## config.mk

```make
export PLATFORM = ihp-sg13g2
export DESIGN_NAME = div4_restoring_seq_flat
export DESIGN_NICKNAME = d
export VERILOG_FILES = /design/src/rtl/div4_restoring_seq_if.sv /design/src/rtl/div4_restoring_seq.sv /design/src/flat_wrapper.sv
export SDC_FILE = /design/constraint.sdc
export NUM_CORES = 1
export LEC_CHECK = 0
export ABC_AREA = 1
export CORE_UTILIZATION = 55
export DETAILED_ROUTE_END_ITERATION = 6
export DONT_BUFFER_PORTS = 1
export GPL_ROUTABILITY_DRIVEN = 0
export PLACE_DENSITY = 0.74
export SYNTH_ARGS = -nofsm -noshare
export SYNTH_HDL_FRONTEND = slang
export SYNTH_SLANG_ARGS = --single-unit
```

## constraint.sdc

```tcl
create_clock -name CLK -period 2.9 [get_ports CLK]
set_input_delay 0.145 -clock CLK [delete_from_list [all_inputs] [get_ports CLK]]
set_output_delay 0.145 -clock CLK [all_outputs]
set_load 0.05 [all_outputs]
```

## src/rtl/div4_restoring_seq_if.sv

```systemverilog
// Operand/result handshake bundle for the restoring divider.
// The start side carries operands in, the done side carries the
// quotient, remainder and divide-by-zero flag back out.
interface div4_restoring_seq_if #(
    parameter int WIDTH = 4
);
    // Start handshake: operands toward the divider
    logic             START_VALID;
    logic             START_READY;
    logic [WIDTH-1:0] DIVIDEND;
    logic [WIDTH-1:0] DIVISOR;

    // Done handshake: result toward the consumer
    logic             DONE_VALID;
    logic             DONE_READY;
    logic [WIDTH-1:0] Q;
    logic [WIDTH-1:0] R;
    logic             DIV_BY_ZERO;

    // Divider side
    modport slave (
        input  START_VALID,
        input  DIVIDEND,
        input  DIVISOR,
        input  DONE_READY,
        output START_READY,
        output DONE_VALID,
        output Q,
        output R,
        output DIV_BY_ZERO
    );

    // Producer/consumer side
    modport master (
        output START_VALID,
        output DIVIDEND,
        output DIVISOR,
        output DONE_READY,
        input  START_READY,
        input  DONE_VALID,
        input  Q,
        input  R,
        input  DIV_BY_ZERO
    );
endinterface

```

## src/rtl/div4_restoring_seq.sv

```systemverilog
// Multi-cycle unsigned restoring divider, one quotient bit per clock.
// Each RUN cycle shifts the next dividend bit into a WIDTH+1-bit partial
// remainder, tries to subtract the divisor and keeps the difference only
// when the subtraction does not borrow. A zero divisor skips RUN and
// reports all-ones quotient with the dividend as remainder.
// All outputs come straight from flops so the consumer sees clean values.
module div4_restoring_seq #(
    parameter int WIDTH = 4
) (
    input  logic                  CLK,
    input  logic                  ASYNCRESET,
    div4_restoring_seq_if.slave   bus
);

    localparam int CW = (WIDTH > 2) ? $clog2(WIDTH) : 1;
    localparam logic [CW-1:0] CNT_ZERO = CW'(1'b0);
    localparam logic [CW-1:0] CNT_ONE  = CW'(1'b1);
    localparam logic [CW-1:0] CNT_LAST = CW'(WIDTH - 1);

    typedef enum logic [1:0] {
        ST_IDLE = 2'd0,
        ST_RUN  = 2'd1,
        ST_DONE = 2'd2
    } state_t;

    // WIDTH+1-bit subtract with borrow-in; the extra top bit of the
    // result is the borrow out, set when b + bin exceeds a.
    function automatic logic [WIDTH+1:0] trial_sub(
        input logic [WIDTH:0] a,
        input logic [WIDTH:0] b,
        input logic           bin
    );
        logic [WIDTH+1:0] ext_a;
        logic [WIDTH+1:0] ext_b;
        logic [WIDTH+1:0] ext_c;
        ext_a = {1'b0, a};
        ext_b = {1'b0, b};
        ext_c = {{(WIDTH+1){1'b0}}, bin};
        return ext_a - ext_b - ext_c;
    endfunction

    // Control state
    state_t           r_state;
    state_t           w_state_nxt;
    logic [CW-1:0]    r_cnt;
    logic [CW-1:0]    w_cnt_nxt;

    // Datapath state
    logic [WIDTH-1:0] r_dividend_sh;
    logic [WIDTH-1:0] w_dividend_nxt;
    logic [WIDTH-1:0] r_divisor;
    logic [WIDTH-1:0] w_divisor_nxt;
    logic [WIDTH:0]   r_p;
    logic [WIDTH:0]   w_p_nxt;
    logic [WIDTH-1:0] r_quot;
    logic [WIDTH-1:0] w_quot_nxt;

    // Registered result and handshake outputs
    logic [WIDTH-1:0] r_q;
    logic [WIDTH-1:0] w_q_nxt;
    logic [WIDTH-1:0] r_r;
    logic [WIDTH-1:0] w_r_nxt;
    logic             r_dbz;
    logic             w_dbz_nxt;
    logic             r_done_valid;
    logic             r_start_ready;

    // One restoring step
    logic [WIDTH:0]   w_s;
    logic [WIDTH+1:0] w_sub;
    logic             w_borrow;
    logic [WIDTH:0]   w_step_p;
    logic [WIDTH-1:0] w_step_quot;

    // Handshakes; the ready/valid flops are only set in their own states
    logic             w_start_hs;
    logic             w_done_hs;

    assign w_start_hs = bus.START_VALID & r_start_ready;
    assign w_done_hs  = bus.DONE_READY  & r_done_valid;

    // Trial subtraction of the divisor from the shifted partial remainder
    always_comb begin
        w_s         = {r_p[WIDTH-1:0], r_dividend_sh[WIDTH-1]};
        w_sub       = trial_sub(w_s, {1'b0, r_divisor}, 1'b0);
        w_borrow    = w_sub[WIDTH+1];
        if (w_borrow) begin
            w_step_p = w_s;
        end else begin
            w_step_p = w_sub[WIDTH:0];
        end
        w_step_quot = {r_quot[WIDTH-2:0], ~w_borrow};
    end

    // Next-state and next-datapath decode for the IDLE/RUN/DONE sequence
    always_comb begin
        w_state_nxt    = r_state;
        w_cnt_nxt      = r_cnt;
        w_dividend_nxt = r_dividend_sh;
        w_divisor_nxt  = r_divisor;
        w_p_nxt        = r_p;
        w_quot_nxt     = r_quot;
        w_q_nxt        = r_q;
        w_r_nxt        = r_r;
        w_dbz_nxt      = r_dbz;

        case (r_state)
            ST_IDLE: begin
                if (w_start_hs) begin
                    w_dividend_nxt = bus.DIVIDEND;
                    w_divisor_nxt  = bus.DIVISOR;
                    w_p_nxt        = {(WIDTH+1){1'b0}};
                    w_quot_nxt     = {WIDTH{1'b0}};
                    w_cnt_nxt      = CNT_ZERO;
                    if (bus.DIVISOR == {WIDTH{1'b0}}) begin
                        // No iteration needed; the result is fixed
                        w_q_nxt     = {WIDTH{1'b1}};
                        w_r_nxt     = bus.DIVIDEND;
                        w_dbz_nxt   = 1'b1;
                        w_state_nxt = ST_DONE;
                    end else begin
                        w_dbz_nxt   = 1'b0;
                        w_state_nxt = ST_RUN;
                    end
                end else begin
                    w_state_nxt = ST_IDLE;
                end
            end

            ST_RUN: begin
                w_p_nxt        = w_step_p;
                w_quot_nxt     = w_step_quot;
                w_dividend_nxt = {r_dividend_sh[WIDTH-2:0], 1'b0};
                if (r_cnt == CNT_LAST) begin
                    // Last bit resolved: publish the result
                    w_q_nxt     = w_step_quot;
                    w_r_nxt     = w_step_p[WIDTH-1:0];
                    w_cnt_nxt   = CNT_ZERO;
                    w_state_nxt = ST_DONE;
                end else begin
                    w_cnt_nxt   = r_cnt + CNT_ONE;
                    w_state_nxt = ST_RUN;
                end
            end

            ST_DONE: begin
                // Results frozen; new operands wait for the next IDLE
                if (w_done_hs) begin
                    w_state_nxt = ST_IDLE;
                end else begin
                    w_state_nxt = ST_DONE;
                end
            end

            default: begin
                w_state_nxt = ST_IDLE;
                w_cnt_nxt   = CNT_ZERO;
            end
        endcase
    end

    // State and step counter registers
    always_ff @(posedge CLK or posedge ASYNCRESET) begin
        if (ASYNCRESET) begin
            r_state <= ST_IDLE;
            r_cnt   <= CNT_ZERO;
        end else begin
            r_state <= w_state_nxt;
            r_cnt   <= w_cnt_nxt;
        end
    end

    // Dividend shifter, divisor, partial remainder and quotient registers
    always_ff @(posedge CLK or posedge ASYNCRESET) begin
        if (ASYNCRESET) begin
            r_dividend_sh <= {WIDTH{1'b0}};
            r_divisor     <= {WIDTH{1'b0}};
            r_p           <= {(WIDTH+1){1'b0}};
            r_quot        <= {WIDTH{1'b0}};
        end else begin
            r_dividend_sh <= w_dividend_nxt;
            r_divisor     <= w_divisor_nxt;
            r_p           <= w_p_nxt;
            r_quot        <= w_quot_nxt;
        end
    end

    // Result and handshake output registers, decoded from the next state
    always_ff @(posedge CLK or posedge ASYNCRESET) begin
        if (ASYNCRESET) begin
            r_q           <= {WIDTH{1'b0}};
            r_r           <= {WIDTH{1'b0}};
            r_dbz         <= 1'b0;
            r_done_valid  <= 1'b0;
            r_start_ready <= 1'b1;
        end else begin
            r_q           <= w_q_nxt;
            r_r           <= w_r_nxt;
            r_dbz         <= w_dbz_nxt;
            r_done_valid  <= (w_state_nxt == ST_DONE);
            r_start_ready <= (w_state_nxt == ST_IDLE);
        end
    end

    assign bus.START_READY = r_start_ready;
    assign bus.DONE_VALID  = r_done_valid;
    assign bus.Q           = r_q;
    assign bus.R           = r_r;
    assign bus.DIV_BY_ZERO = r_dbz;

endmodule

```

## src/flat_wrapper.sv

```systemverilog
// flat-port wrapper written by rule: the top's interface ports become plain ports
module div4_restoring_seq_flat 
#(
    parameter int WIDTH = 4
)
  (CLK, ASYNCRESET, bus_START_VALID, bus_DIVIDEND, bus_DIVISOR, bus_DONE_READY, bus_START_READY, bus_DONE_VALID, bus_Q, bus_R, bus_DIV_BY_ZERO);
  div4_restoring_seq_if #(.WIDTH(WIDTH)) bus_i ();
  input  logic CLK;
  input  logic ASYNCRESET;
  input wire logic [$bits(bus_i.START_VALID)-1:0] bus_START_VALID;
  input wire logic [$bits(bus_i.DIVIDEND)-1:0] bus_DIVIDEND;
  input wire logic [$bits(bus_i.DIVISOR)-1:0] bus_DIVISOR;
  input wire logic [$bits(bus_i.DONE_READY)-1:0] bus_DONE_READY;
  output wire logic [$bits(bus_i.START_READY)-1:0] bus_START_READY;
  output wire logic [$bits(bus_i.DONE_VALID)-1:0] bus_DONE_VALID;
  output wire logic [$bits(bus_i.Q)-1:0] bus_Q;
  output wire logic [$bits(bus_i.R)-1:0] bus_R;
  output wire logic [$bits(bus_i.DIV_BY_ZERO)-1:0] bus_DIV_BY_ZERO;
  assign bus_i.START_VALID = bus_START_VALID;
  assign bus_i.DIVIDEND = bus_DIVIDEND;
  assign bus_i.DIVISOR = bus_DIVISOR;
  assign bus_i.DONE_READY = bus_DONE_READY;
  assign bus_START_READY = bus_i.START_READY;
  assign bus_DONE_VALID = bus_i.DONE_VALID;
  assign bus_Q = bus_i.Q;
  assign bus_R = bus_i.R;
  assign bus_DIV_BY_ZERO = bus_i.DIV_BY_ZERO;
  div4_restoring_seq #(.WIDTH(WIDTH)) u_core (.CLK(CLK), .ASYNCRESET(ASYNCRESET), .bus(bus_i));
endmodule
```

## ihp-sg13g2_excerpts/config.mk

```make
# From ihp-sg13g2/config.mk (excerpt)
# A value set with ?= is a default, which the design's own settings replace.
export DONT_USE_CELLS += \
sg13g2_lgcp_1 \
sg13g2_sighold \
sg13g2_slgcp_1 \
sg13g2_dfrbp_2
export IO_PLACER_V ?= Metal2
export IO_PLACER_H ?= Metal3
export MIN_ROUTING_LAYER    ?= Metal2
export MAX_ROUTING_LAYER    ?= Metal5
```

## ihp-sg13g2_excerpts/tech.lef

```lef
# From ihp-sg13g2/lef/sg13g2_tech.lef (excerpt)
LAYER Metal1
  TYPE ROUTING ;
  DIRECTION HORIZONTAL ;
  PITCH 0.42 ;
  WIDTH 0.16 ;
END Metal1
LAYER Metal2
  TYPE ROUTING ;
  DIRECTION VERTICAL ;
  PITCH 0.48 ;
  WIDTH 0.20 ;
END Metal2
LAYER Metal3
  TYPE ROUTING ;
  DIRECTION HORIZONTAL ;
  PITCH 0.42 ;
  WIDTH 0.20 ;
END Metal3
LAYER Metal4
  TYPE ROUTING ;
  DIRECTION VERTICAL ;
  PITCH 0.48 ;
  WIDTH 0.20 ;
END Metal4
LAYER Metal5
  TYPE ROUTING ;
  DIRECTION HORIZONTAL ;
  PITCH 0.42 ;
  WIDTH 0.20 ;
END Metal5
# From ihp-sg13g2/lef/sg13g2_stdcell.lef (excerpt)
SITE CoreSite
  CLASS CORE ;
  SIZE 0.48 BY 3.78 ;
END CoreSite
```

## ihp-sg13g2_excerpts/setRC.tcl

```tcl
# From ihp-sg13g2/setRC.tcl (excerpt)
# Resistance in kohm and capacitance in pF, per um of wire. Final timing uses extracted values instead.
set_layer_rc -layer Metal2 -resistance 2.53519E-03 -capacitance 1.69121E-04
set_layer_rc -layer Metal3 -resistance 1.54329E-03 -capacitance 1.82832E-04
set_layer_rc -layer Metal4 -resistance 6.31424E-04 -capacitance 1.66454E-04
set_layer_rc -layer Metal5 -resistance 6.84051E-04 -capacitance 8.57431E-05
set_wire_rc -signal -resistance 2.07259E-03 -capacitance 1.73072E-04
set_wire_rc -clock -resistance 2.48603E-03 -capacitance 1.44812E-04
```

## ihp-sg13g2_excerpts/cells.lib

```liberty
/* Excerpt of the cell library that the flow read, with its values unchanged. It holds, for a
   selection of cell families, the type with the most instances after synthesis of run 1. Some cells
   of the worst setup path after layout of run 1 are included. Some of that path's arcs have their
   delay table, with only the index points near the path's slews and loads. Further tables are
   examples, with their first few index points only. Everything else is left out. */
/* ihp-sg13g2/lib/sg13g2_stdcell_typ_1p20V_25C.lib */
library (sg13g2_stdcell_typ_1p20V_25C) {
  delay_model : table_lookup;
  capacitive_load_unit (1,pf);
  leakage_power_unit : "1pW";
  time_unit : "1ns";
  voltage_unit : "1V";
  nom_temperature : 25;
  nom_voltage : 1.2;
  operating_conditions (sg13g2_stdcell_typ_1p20V_25C) {
    process : 1;
    temperature : 25;
    voltage : 1.2;
  }
  lu_table_template (TIMING_DELAY_7x7ds1) {
    variable_1 : input_net_transition;
    variable_2 : total_output_net_capacitance;
  }
  power_lut_template (passive_POWER_7x1ds1) {
    variable_1 : input_transition_time;
  }
  cell (sg13g2_a21oi_1) {
    area : 9.072;
    cell_leakage_power : 114.477;
    pin (Y) {
      direction : "output";
      function : "!((A1*A2)+B1)";
      max_capacitance : 0.3;
    }
    pin (A1) {
      direction : "input";
      capacitance : 0.00301392;
    }
    pin (A2) {
      direction : "input";
      capacitance : 0.00304949;
    }
    pin (B1) {
      direction : "input";
      capacitance : 0.00287829;
    }
  }
  cell (sg13g2_buf_1) {
    area : 7.2576;
    pin (X) {
      direction : "output";
      function : "A";
      max_capacitance : 0.3;
      timing () {
        related_pin : "A";
        timing_sense : positive_unate;
        timing_type : combinational;
        cell_rise (TIMING_DELAY_7x7ds1) {
          index_1 ("0.0186, 0.0966");
          index_2 ("0.0234, 0.039");
          values ( \
            "0.115315, 0.158891", \
            "0.149228, 0.192875" \
          );
        }
      }
    }
    pin (A) {
      direction : "input";
      capacitance : 0.00226339;
    }
  }
  cell (sg13g2_dfrbpq_1) {
    area : 48.9888;
    cell_leakage_power : 510.516;
    pin (Q) {
      direction : "output";
      function : "IQ";
      max_capacitance : 0.3;
      timing () {
        related_pin : "CLK";
        timing_sense : non_unate;
        timing_type : rising_edge;
        cell_fall (TIMING_DELAY_7x7ds1) {
          index_1 ("0.0186, 0.0966");
          index_2 ("0.0648, 0.108");
          values ( \
            "0.300859, 0.396453", \
            "0.338701, 0.434144" \
          );
        }
      }
    }
    pin (CLK) {
      direction : "input";
      capacitance : 0.00276968;
      internal_power () {
        rise_power (passive_POWER_7x1ds1) {
          index_1 ("0.0186, 0.0966");
          values ( \
            "0.0110468, 0.0106605" \
          );
        }
      }
    }
    pin (D) {
      direction : "input";
      capacitance : 0.00141962;
    }
    pin (RESET_B) {
      direction : "input";
      capacitance : 0.00508666;
    }
    ff (IQ,IQN) {
      clear : "RESET_B'";
      clocked_on : "CLK";
      next_state : "D";
    }
  }
  cell (sg13g2_inv_1) {
    area : 5.4432;
    cell_leakage_power : 63.0032;
    pin (Y) {
      direction : "output";
      function : "!(A)";
      max_capacitance : 0.3;
    }
    pin (A) {
      direction : "input";
      capacitance : 0.00286745;
    }
  }
  cell (sg13g2_inv_2) {
    area : 7.2576;
    pin (Y) {
      direction : "output";
      function : "!(A)";
      max_capacitance : 0.6;
      timing () {
        related_pin : "A";
        timing_sense : negative_unate;
        timing_type : combinational;
        cell_rise (TIMING_DELAY_7x7ds1) {
          index_1 ("0.0186, 0.0966, 0.174");
          index_2 ("0.001, 0.0468");
          values ( \
            "0.0178818, 0.0843021", \
            "0.0336635, 0.126716", \
            "0.0413265, 0.160105" \
          );
        }
      }
    }
    pin (A) {
      direction : "input";
      capacitance : 0.00567488;
    }
  }
  cell (sg13g2_nand2_1) {
    area : 7.2576;
    cell_leakage_power : 81.2456;
    pin (Y) {
      direction : "output";
      function : "!(A*B)";
      max_capacitance : 0.3;
      timing () {
        related_pin : "A";
        timing_sense : negative_unate;
        timing_type : combinational;
        cell_rise (TIMING_DELAY_7x7ds1) {
          index_1 ("0.0966, 0.174");
          index_2 ("0.001, 0.0234");
          values ( \
            "0.0437056, 0.129513", \
            "0.0541793, 0.163308" \
          );
        }
      }
    }
    pin (A) {
      direction : "input";
      capacitance : 0.00288593;
    }
    pin (B) {
      direction : "input";
      capacitance : 0.00297812;
    }
  }
  cell (sg13g2_nand2_2) {
    area : 10.8864;
    pin (Y) {
      direction : "output";
      function : "!(A*B)";
      max_capacitance : 0.6;
      timing () {
        related_pin : "A";
        timing_sense : negative_unate;
        timing_type : combinational;
        cell_fall (TIMING_DELAY_7x7ds1) {
          index_1 ("0.0186, 0.0966, 0.174");
          index_2 ("0.001, 0.0468, 0.078");
          values ( \
            "0.027759, 0.128487, 0.194985", \
            "0.0486642, 0.169885, 0.237191", \
            "0.0604594, 0.205843, 0.277278" \
          );
        }
      }
      timing () {
        related_pin : "B";
        timing_sense : negative_unate;
        timing_type : combinational;
        cell_fall (TIMING_DELAY_7x7ds1) {
          index_1 ("0.0186, 0.0966");
          index_2 ("0.001, 0.0468");
          values ( \
            "0.0335398, 0.133185", \
            "0.0573555, 0.170153" \
          );
        }
      }
    }
    pin (A) {
      direction : "input";
      capacitance : 0.00559162;
    }
    pin (B) {
      direction : "input";
      capacitance : 0.00571313;
    }
  }
  cell (sg13g2_nor2_1) {
    area : 7.2576;
    cell_leakage_power : 82.9235;
    pin (Y) {
      direction : "output";
      function : "!(A+B)";
      max_capacitance : 0.3;
    }
    pin (A) {
      direction : "input";
      capacitance : 0.00304068;
    }
    pin (B) {
      direction : "input";
      capacitance : 0.00291906;
    }
  }
  cell (sg13g2_nor2_2) {
    area : 10.8864;
    pin (Y) {
      direction : "output";
      function : "!(A+B)";
      max_capacitance : 0.3;
      timing () {
        related_pin : "B";
        timing_sense : negative_unate;
        timing_type : combinational;
        cell_fall (TIMING_DELAY_7x7ds1) {
          index_1 ("0.0186, 0.0966, 0.174");
          index_2 ("0.001, 0.0234, 0.039");
          values ( \
            "0.0197571, 0.0476104, 0.0650549", \
            "0.0386333, 0.0870498, 0.10944", \
            "0.0485818, 0.112864, 0.141504" \
          );
        }
      }
    }
    pin (A) {
      direction : "input";
      capacitance : 0.00580332;
    }
    pin (B) {
      direction : "input";
      capacitance : 0.00560432;
    }
  }
}
```

== After elaboration in Yosys (flattened, before gate mapping) ==
Index checks and enable logic that the tools add are counted.
Storage, ports and cells
  flip-flop bits (word level): 30
  bits of input ports: 12
  output and inout port bits: 11
  word-level logic and storage cells: 56
Operators by class
  add/subtract/negate cells: 2
  equality and inequality tests: 7
  muxes and demuxes: 24
  bitwise gates (word level): 4
  reductions and logical operators: 8
Operator list (number)
  $mux 4: 9
  $pmux 4 s2: 4
  $mux 2: 6
  $pmux 2 s3: 2
  $eq 2x2->1 const B: 3
  $ne 2x1->1 const B: 3
  $pmux 3 s2: 1
  $reduce_and 2->1: 3
  $sub 5x4->6: 1
  $logic_not 2->1: 2
  $logic_not 4->1: 1
  $reduce_and 4->1: 1
  $mux 3: 1
  $add 2x1->2 const B: 1
  $and 1x1->1: 2
  $eq 2x1->1 const B: 1
  $not 1->1: 2
  $reduce_bool 2->1: 1
  $mux 1: 1

== Depth between registers and ports, before layout ==
Gate-level depths: netlist of run 1.
  word-level depth: 5
  mapped depth: 12
  gate-level depth less buffers: 12

== Least setup slack after synthesis of run 1 ==
No wires, ideal clock.
  kind: register to register
  from: reg u_core.bus.DONE_VALID (netlist name)
  to: reg u_core.r_r[3] (netlist: u_core.bus.R[3])
  library setup time: 0.120 ns
  arrival time: 0.981 ns
  required time: 2.780 ns
  setup slack: 1.799 ns
  stages on the path, launching flop included: 9
  buffers on the path: 0
  period minus slack after synthesis: 1.101 ns
  cell sequence: dfrbpq_1 > nor2_1 > nand2_2 > nand2_1 > nand2_2 > inv_2 > nand2_2 > nor2_2 > nor2_2
RTL lines
  to (signal assigned): RTL line div4_restoring_seq.sv:192  | r_r <= {WIDTH{1'b0}};
  to (signal assigned): RTL line div4_restoring_seq.sv:198  | r_r <= w_r_nxt;
  to (decl): RTL line div4_restoring_seq.sv:61  | logic [WIDTH-1:0] r_r;

== The excerpt's cells in the synthesized netlist of run 1 ==
Instances and area
  dfrbpq_1: number 29, total area 1420.7 um^2
  a21oi_1: number 17, total area 154.2 um^2
  nor2_1: number 17, total area 123.4 um^2
  nand2_1: number 16, total area 116.1 um^2
  inv_1: number 16, total area 87.1 um^2
  nand2_2: number 13, total area 141.5 um^2
  nor2_2: number 5, total area 54.4 um^2
  inv_2: number 5, total area 36.3 um^2
  buf_1: number 1, total area 7.3 um^2
  other types (14): number 40, total area 455.4 um^2
  all cells: number 159, total area 2596.4 um^2

== Worst setup path after layout of run 1, arc by arc ==
With extracted wires. A load is pins plus wire; the timer also models wire resistance, so a delay can differ from the table's value at that load.
Start of the path
  kind: register to register
  clock arrival at the launching flip-flop: 0.2264 ns
Arc by arc
  dfrbpq_1: arc CLK to Q, edge in and out rise to fall, wire delay to the input 0.0000 ns, input slew 0.0498 ns, load 0.0769 pF, cell delay 0.3418 ns
  nor2_2: arc A to Y, edge in and out fall to rise, wire delay to the input 0.0007 ns, input slew 0.2390 ns, load 0.0311 pF, cell delay 0.2017 ns
  nand3_1: arc A to Y, edge in and out rise to fall, wire delay to the input 0.0004 ns, input slew 0.1620 ns, load 0.0079 pF, cell delay 0.1337 ns
  nand2_1: arc A to Y, edge in and out fall to rise, wire delay to the input 0.0000 ns, input slew 0.1064 ns, load 0.0074 pF, cell delay 0.0702 ns
  nand2_2: arc B to Y, edge in and out rise to fall, wire delay to the input 0.0000 ns, input slew 0.0542 ns, load 0.0334 pF, cell delay 0.1187 ns
  inv_2: arc A to Y, edge in and out fall to rise, wire delay to the input 0.0006 ns, input slew 0.1126 ns, load 0.0064 pF, cell delay 0.0468 ns
  buf_1: arc A to X, edge in and out rise to rise, wire delay to the input 0.0000 ns, input slew 0.0365 ns, load 0.0340 pF, cell delay 0.1524 ns
  nand2_2: arc A to Y, edge in and out rise to fall, wire delay to the input 0.0004 ns, input slew 0.1439 ns, load 0.0078 pF, cell delay 0.0761 ns
  nor2_2: arc A to Y, edge in and out fall to rise, wire delay to the input 0.0001 ns, input slew 0.0550 ns, load 0.0075 pF, cell delay 0.0707 ns
  nor2_2: arc B to Y, edge in and out rise to fall, wire delay to the input 0.0001 ns, input slew 0.0530 ns, load 0.0022 pF, cell delay 0.0300 ns
End of the path
  arrival time: 1.4706 ns
  required time: 3.0118 ns
  setup slack: 1.5412 ns

==> results.yml, run 1 <==
outcome:
  status: "finished, final reports clean"
route:
  drt-pass1-iter-count: 4
  ant_nets: 0
  routed-via-count: 1057
  route.detailed.drc: 0
  drtIter0Drc: 49
  post_drt_wl_per_cell_um: 21.9
  wl_um: 3890
  via_per_inst: 5.94
setup_path:
  path_cells: "nor2_2 > nand3_1 > nand2_1 > nand2_2 > inv_2 > buf_1 > nand2_2 > nor2_2 > nor2_2"
  crit_slowest_cell: "dfrbpq_1"
  crit_top_cell: "nor2_2"
  path_delay_family: "simple AND/OR/NAND/NOR gates"
  critPathRequiredTime_ps: 3010
  startpoint_type: "register"
  arrival_ps: 1470
  worst_setup_path_end_kind: "register"
  cp_num_buf_inv: 2
  max_stage_delay_ps: 340
  worstSetupPathType: "reg -> reg"
  worstPathMaxFanout: 8
clock_network:
  cts_resized: 0
  cts_sinks: 29
  clkTransAtPathRegs_ps: 50
  insertion_delay_ps: 230
  cts_tree: "built"
  cts_max_level: 3
  hold_buffers: 0
  cts_buffers: 9
  cts_buffer_depth: 2
  ctsRootBufferMaster: "buf_2"
  postCtsSetupBuffers: 0
sta:
  fin_tns_setup_ps: 0
  hold_viol: 0
  period_minus_slack_ps: 1360
  relSlewSlack_pct: 87.4
  clock_skew_ps: 6.02
  drv_fanout: 0
  worst_slew_pin_slew_ps: 317
  rsz0062_at_grt: "no"
  setup_viol: 0
  max_clock_freq_ghz: 0.736
  min_period_over_period_pct: 46.9
  slew_violations: 0
  setup_ws_ps: 1540
synth:
  synthTopCellsByCount: "dfrbpq_1, a21oi_1, nor2_1"
  ys_ff_latch: 29
  syn_nets: 171
  yosysWarnings: 1
  synth_ff_type: "dfrbpq_1"
  synth_cell_types: 23
  syn-mean-instance-area_sq_um: 16.3
  synth_top_area_share_pct: 54.7
  synthCells: 159
  synth_area_sq_um: 2600
  synth.most_common_cell: "dfrbpq_1"
  synthTopCellsByArea: "dfrbpq_1, a21oi_1, nand2_2, nor2_1, nand2_1"
  ys_seq_area_share_pct: 54.7
  synth_top_area_cell: "dfrbpq_1"
final_layout:
  n_fill_cell: 231
  antenna_cells: 0
  area_delta_synth_final_pct: 5.73
  drive_above_1_share_pct: 20.8
  num-nets-final: 189
hold_path:
  hold_path_class: "in -> reg"
die:
  die_w_um: 104
  core_sq_um: 4380
  die_area_sq_um: 10800
  initial_core_util_pct: 59.3
  tap-cell-count: 0
  die_y_um: 104
  core.rowCount: 17
  ios: 23
global_route:
  grt_pass1_wl_um: 6900
  antenna_found_initial: 0
  grt.overflow.total: 0
  grt_max_degree: 9
  grt_pass1_vias: 1172
  track_usage_pct: 5.96
power_and_ir_drop:
  vdd_drop_max_v: 0.00741
  p_clk_share_pct: 9.3
  p_switching_uw: 574
  power.density_nw_per_um2: 591
  p_comb_share_pct: 30.4
  p_leak_uw: 0.115
  p_sw_share_pct: 35.3
  p_int_uw: 1050
  seqPwrFrac_pct: 60.3
  totalPowerFinal_uw: 1620
run:
  maxCapViolCount: 0
placement:
  hpwl_um: 3130
  dp_slack_ps: 1560
  port_buffers: 0
worst reg2reg max path, stage delays in order (launching register included):
cell	delay (ps)
dfrbpq_1	340
nor2_2	200
nand3_1	130
nand2_1	70
nand2_2	120
inv_2	50
buf_1	150
nand2_2	80
nor2_2	70
nor2_2	30
registers in the layout, indices dropped and copies added, names as in the netlist:
register	count
u_core.r_cnt	2
u_core.bus.Q	4
u_core.r_divisor	4
u_core.bus.DIV_BY_ZERO	1
u_core.bus.R	4
u_core.bus.START_READY	1
u_core.r_state	1
u_core.r_quot	3
u_core.r_dividend_sh	4
u_core.bus.DONE_VALID	1
u_core.r_p	4
final timing paths:
check,from,end,slack (ps),cells past startpoint
worst max-delay path,u_core.bus.DONE_VALID,u_core.bus.R[3],1540,9
max in group asynchronous,ASYNCRESET,u_core.bus.Q[0],2240,3
worst min register to register,u_core.r_quot[1],u_core.r_quot[2],300,2
min in group asynchronous,ASYNCRESET,u_core.r_dividend_sh[1],130,1
worst min-delay path,bus_DIVISOR[1],u_core.r_divisor[1],30,2
worst max register to register,u_core.bus.DONE_VALID,u_core.bus.R[3],1540,9
final cells by class:
type,instances,area [sq um],share of cell area [%]
clock buffer,9,81.6,2.97
clock inverter,3,16.3,0.595
inverter,22,134,4.89
multi-input combinational,107,1030,37.7
sequential,29,1420,51.8
timing repair buffer,8,58.1,2.12
power by group through the flow:
stage / logic [uW] / registers, uW / clock network [uW]
floorplan: 405 / 962 / 0
global placement: 487 / 988 / 0
detailed placement: 493 / 992 / 0
CTS: 496 / 984 / 158
global route: 572 / 999 / 177
finish: 494 / 979 / 151
cell families after synthesis:
family	share of synthesized area, %
muxes	0.699
xor gates and xnor gates	2.80
and+or+nand+nor	22.6
AOI/OAI and AO/OA	13.8
DFF	54.7
buffers and inverters	5.45
metrics by stage:
step	cells	util (%)	hold WS [ps]	cell area, sq um
2_1_floorplan	159	-	259	2600
3_3_place_gp	166	60.4	263	2650
3_5_place_dp	166	60.4	264	2650
4_1_cts	178	62.7	15.9	2750
5_1_grt	178	62.7	5.64	2750
6_report	178	62.7	31.9	2750
metal layers:
layer	up-vias	routed length, um	global-route usage [%]
Metal1	570	-	-
Metal2	469	2140	15.2
Metal3	18	1680	9.40
Metal4	0	82	0
Metal5	-	0	0
cell usage in the layout, fill, tap and decap left out, types with 8 or more instances in the layout:
| master | count |
|---|---|
| nand2_1 | 16 |
| dfrbpq_1 | 29 |
| buf_1 | 8 |
| buf_2 | 9 |
| a21oi_1 | 17 |
| nand2_2 | 13 |
| o21ai_1 | 9 |
| nor2_1 | 17 |
| inv_1 | 19 |
No activity file was read; power rests on OpenSTA's default activity.
==> run 2: changes to the inputs <==
Settings changed: CORE_ASPECT_RATIO set to 1.25, CORE_UTILIZATION 55 to 54, PLACE_DENSITY 0.74 to 0.76.
Clock period 2.9 ns to 1.25 ns, I/O delays scaled along.
==> results.yml, run 2 (synthesis results as in run 1) <==
clock_network:
  cts_tree: "built"
  cts_sinks: 29
  insertion_delay_ps: 210
  cts_buffer_depth: 2
  postCtsSetupBuffers: 0
  clkTransAtPathRegs_ps: 40
  cts_buffers: 9
  cts_max_level: 3
  ctsRootBufferMaster: "buf_4"
setup_path:
  critPathRequiredTime_ps: 1350
  ff2ff_path_depth: 10
  arrival_ps: 1240
  worstSetupPathType: "reg -> reg"
  worst_setup_path_end_kind: "register"
  worstPathMaxFanout: 8
  startpoint_type: "register"
hold_path:
  whs_path_depth: 3
  hold_path_class: "in -> reg"
global_route:
  grt.overflow.total: 0
  track_usage_pct: 6.10
  grt_pass1_vias: 1128
  grt_max_degree: 9
  antenna_found_initial: 0
  grt_pass1_wl_um: 6920
placement:
  dpl.cell_count: 168
  hpwl_um: 3230
  port_buffers: 0
  dpl_cell_area_sq_um: 2660
final_layout:
  num-nets-final: 196
  final_common_cell: "dfrbpq_1"
  instances_no_fill: 185
  antenna_cells: 0
  final_cell_mix: "dfrbpq_1, inv_1, nor2_1, a21oi_1, nand2_1"
  finalInstanceArea_sq_um: 2890
  drive_above_1_share_pct: 20.0
  multiInputGateArea_sq_um: 1030
  area_delta_synth_final_pct: 11.3
  n_fill_cell: 247
  seqCellArea_sq_um: 1420
power_and_ir_drop:
  vdd_drop_max_v: 0.0124
  p_switching_uw: 1370
  p_comb_share_pct: 30.6
  p_sw_share_pct: 34.7
  seqPwrFrac_pct: 57.0
  power.density_nw_per_um2: 1370
  p_int_uw: 2580
  p_leak_uw: 0.125
  p_clk_share_pct: 12.5
sta:
  max_clock_freq_ghz: 0.876
  clock_skew_ps: 5.24
  slew_violations: 0
  min_period_over_period_pct: 91.3
  worst_slew_pin_slew_ps: 268
  fin_tns_setup_ps: 0
  drv_fanout: 0
  rsz0062_at_grt: "no"
  period_minus_slack_ps: 1140
  setup_viol: 0
  relSlewSlack_pct: 89.3
  hold_viol: 0
die:
  die_area_sq_um: 10900
  die_w_um: 97.0
  tap-cell-count: 0
  initial_core_util_pct: 55.9
  die_y_um: 113
  core_sq_um: 4640
  ios: 23
  core.rowCount: 20
route:
  routed-via-count: 1104
  wl_um: 4180
  via_per_inst: 5.97
  drt-pass1-iter-count: 4
  ant_nets: 0
  drtIter0Drc: 100
  route.detailed.drc: 0
  post_drt_wl_per_cell_um: 22.6
run:
  maxCapViolCount: 0
outcome:
  status: "finished, final reports clean"
==> run 2: cell count changes in the layout (fill, tap and decap cells not counted), sizes merged <==
cell	previous run	this run
buf	17	19
dlygate4sd3	0	5
==> run 2: what timing repair did <==
action | in CTS | in global routing
hold endpoints to repair | 5 | 0
endpoints found under the setup margin | 0 | 0
resized for setup | 0 | 0
hold buffers | 5 | 0
==> run 2: final timing paths <==
check	from	to	slack, ps
max	u_core.r_state[0]	u_core.bus.R[3]	110
min	bus_DIVISOR[3]	u_core.bus.DIV_BY_ZERO	40
max reg2reg	u_core.r_state[0]	u_core.bus.R[3]	110
min reg2reg	u_core.r_quot[1]	u_core.r_quot[2]	290
max in group asynchronous	ASYNCRESET	u_core.r_p[2]	820
min in group asynchronous	ASYNCRESET	u_core.r_p[1]	120
==> run 2: layout make-up <==
| class | count | area share [%] |
|---|---|---|
| Multi-Input combinational cell | 107 | 35.8 |
| Sequential cell | 29 | 49.2 |
| Clock inverter | 3 | 0.565 |
| Timing Repair Buffer | 15 | 5.34 |
| Clock buffer | 9 | 4.52 |
| Inverter | 22 | 4.65 |
==> run 2: metrics by stage <==
stage / utilization [%] / power, uW / hold WS (ps) / setup slack [ps]
floorplan: - / 3170 / 177 / 149
global placement: 57.3 / 3430 / 182 / 163
detailed placement: 57.3 / 3460 / 184 / 131
CTS: 62.2 / 3970 / 33.7 / 125
global route: 62.2 / 4210 / 40.5 / 5.72
finish: 62.2 / 3950 / 36.1 / 109
==> run 2: power by group through the flow <==
stage	Clock [uW]	Sequential [uW]	Combinational (uW)
2_1_floorplan	0	2230	940
3_5_place_dp	0	2270	1190
6_report	492	2250	1210
4_1_cts	504	2260	1210
5_1_grt	544	2300	1370
3_3_place_gp	0	2270	1160
==> run 2: routing by layer <==
| layer | GRT usage (%) | wire length (um) | vias to the layer above |
|---|---|---|---|
| Metal5 | 0 | 0 | - |
| Metal4 | 0.186 | 147 | 0 |
| Metal3 | 8.48 | 1680 | 30 |
| Metal2 | 16.9 | 2350 | 487 |
| Metal1 | - | - | 587 |
==> run 2: worst max-delay path, cell delays in order, from the launching register on <==
cell and delay, ps:
dfrbpq_1 190, inv_2 50, nor2_2 90, nand3_1 110, nand2_1 70, nand2_2 120
inv_2 50, buf_1 160, nand2_2 80, nor2_2 70, nor2_2 30
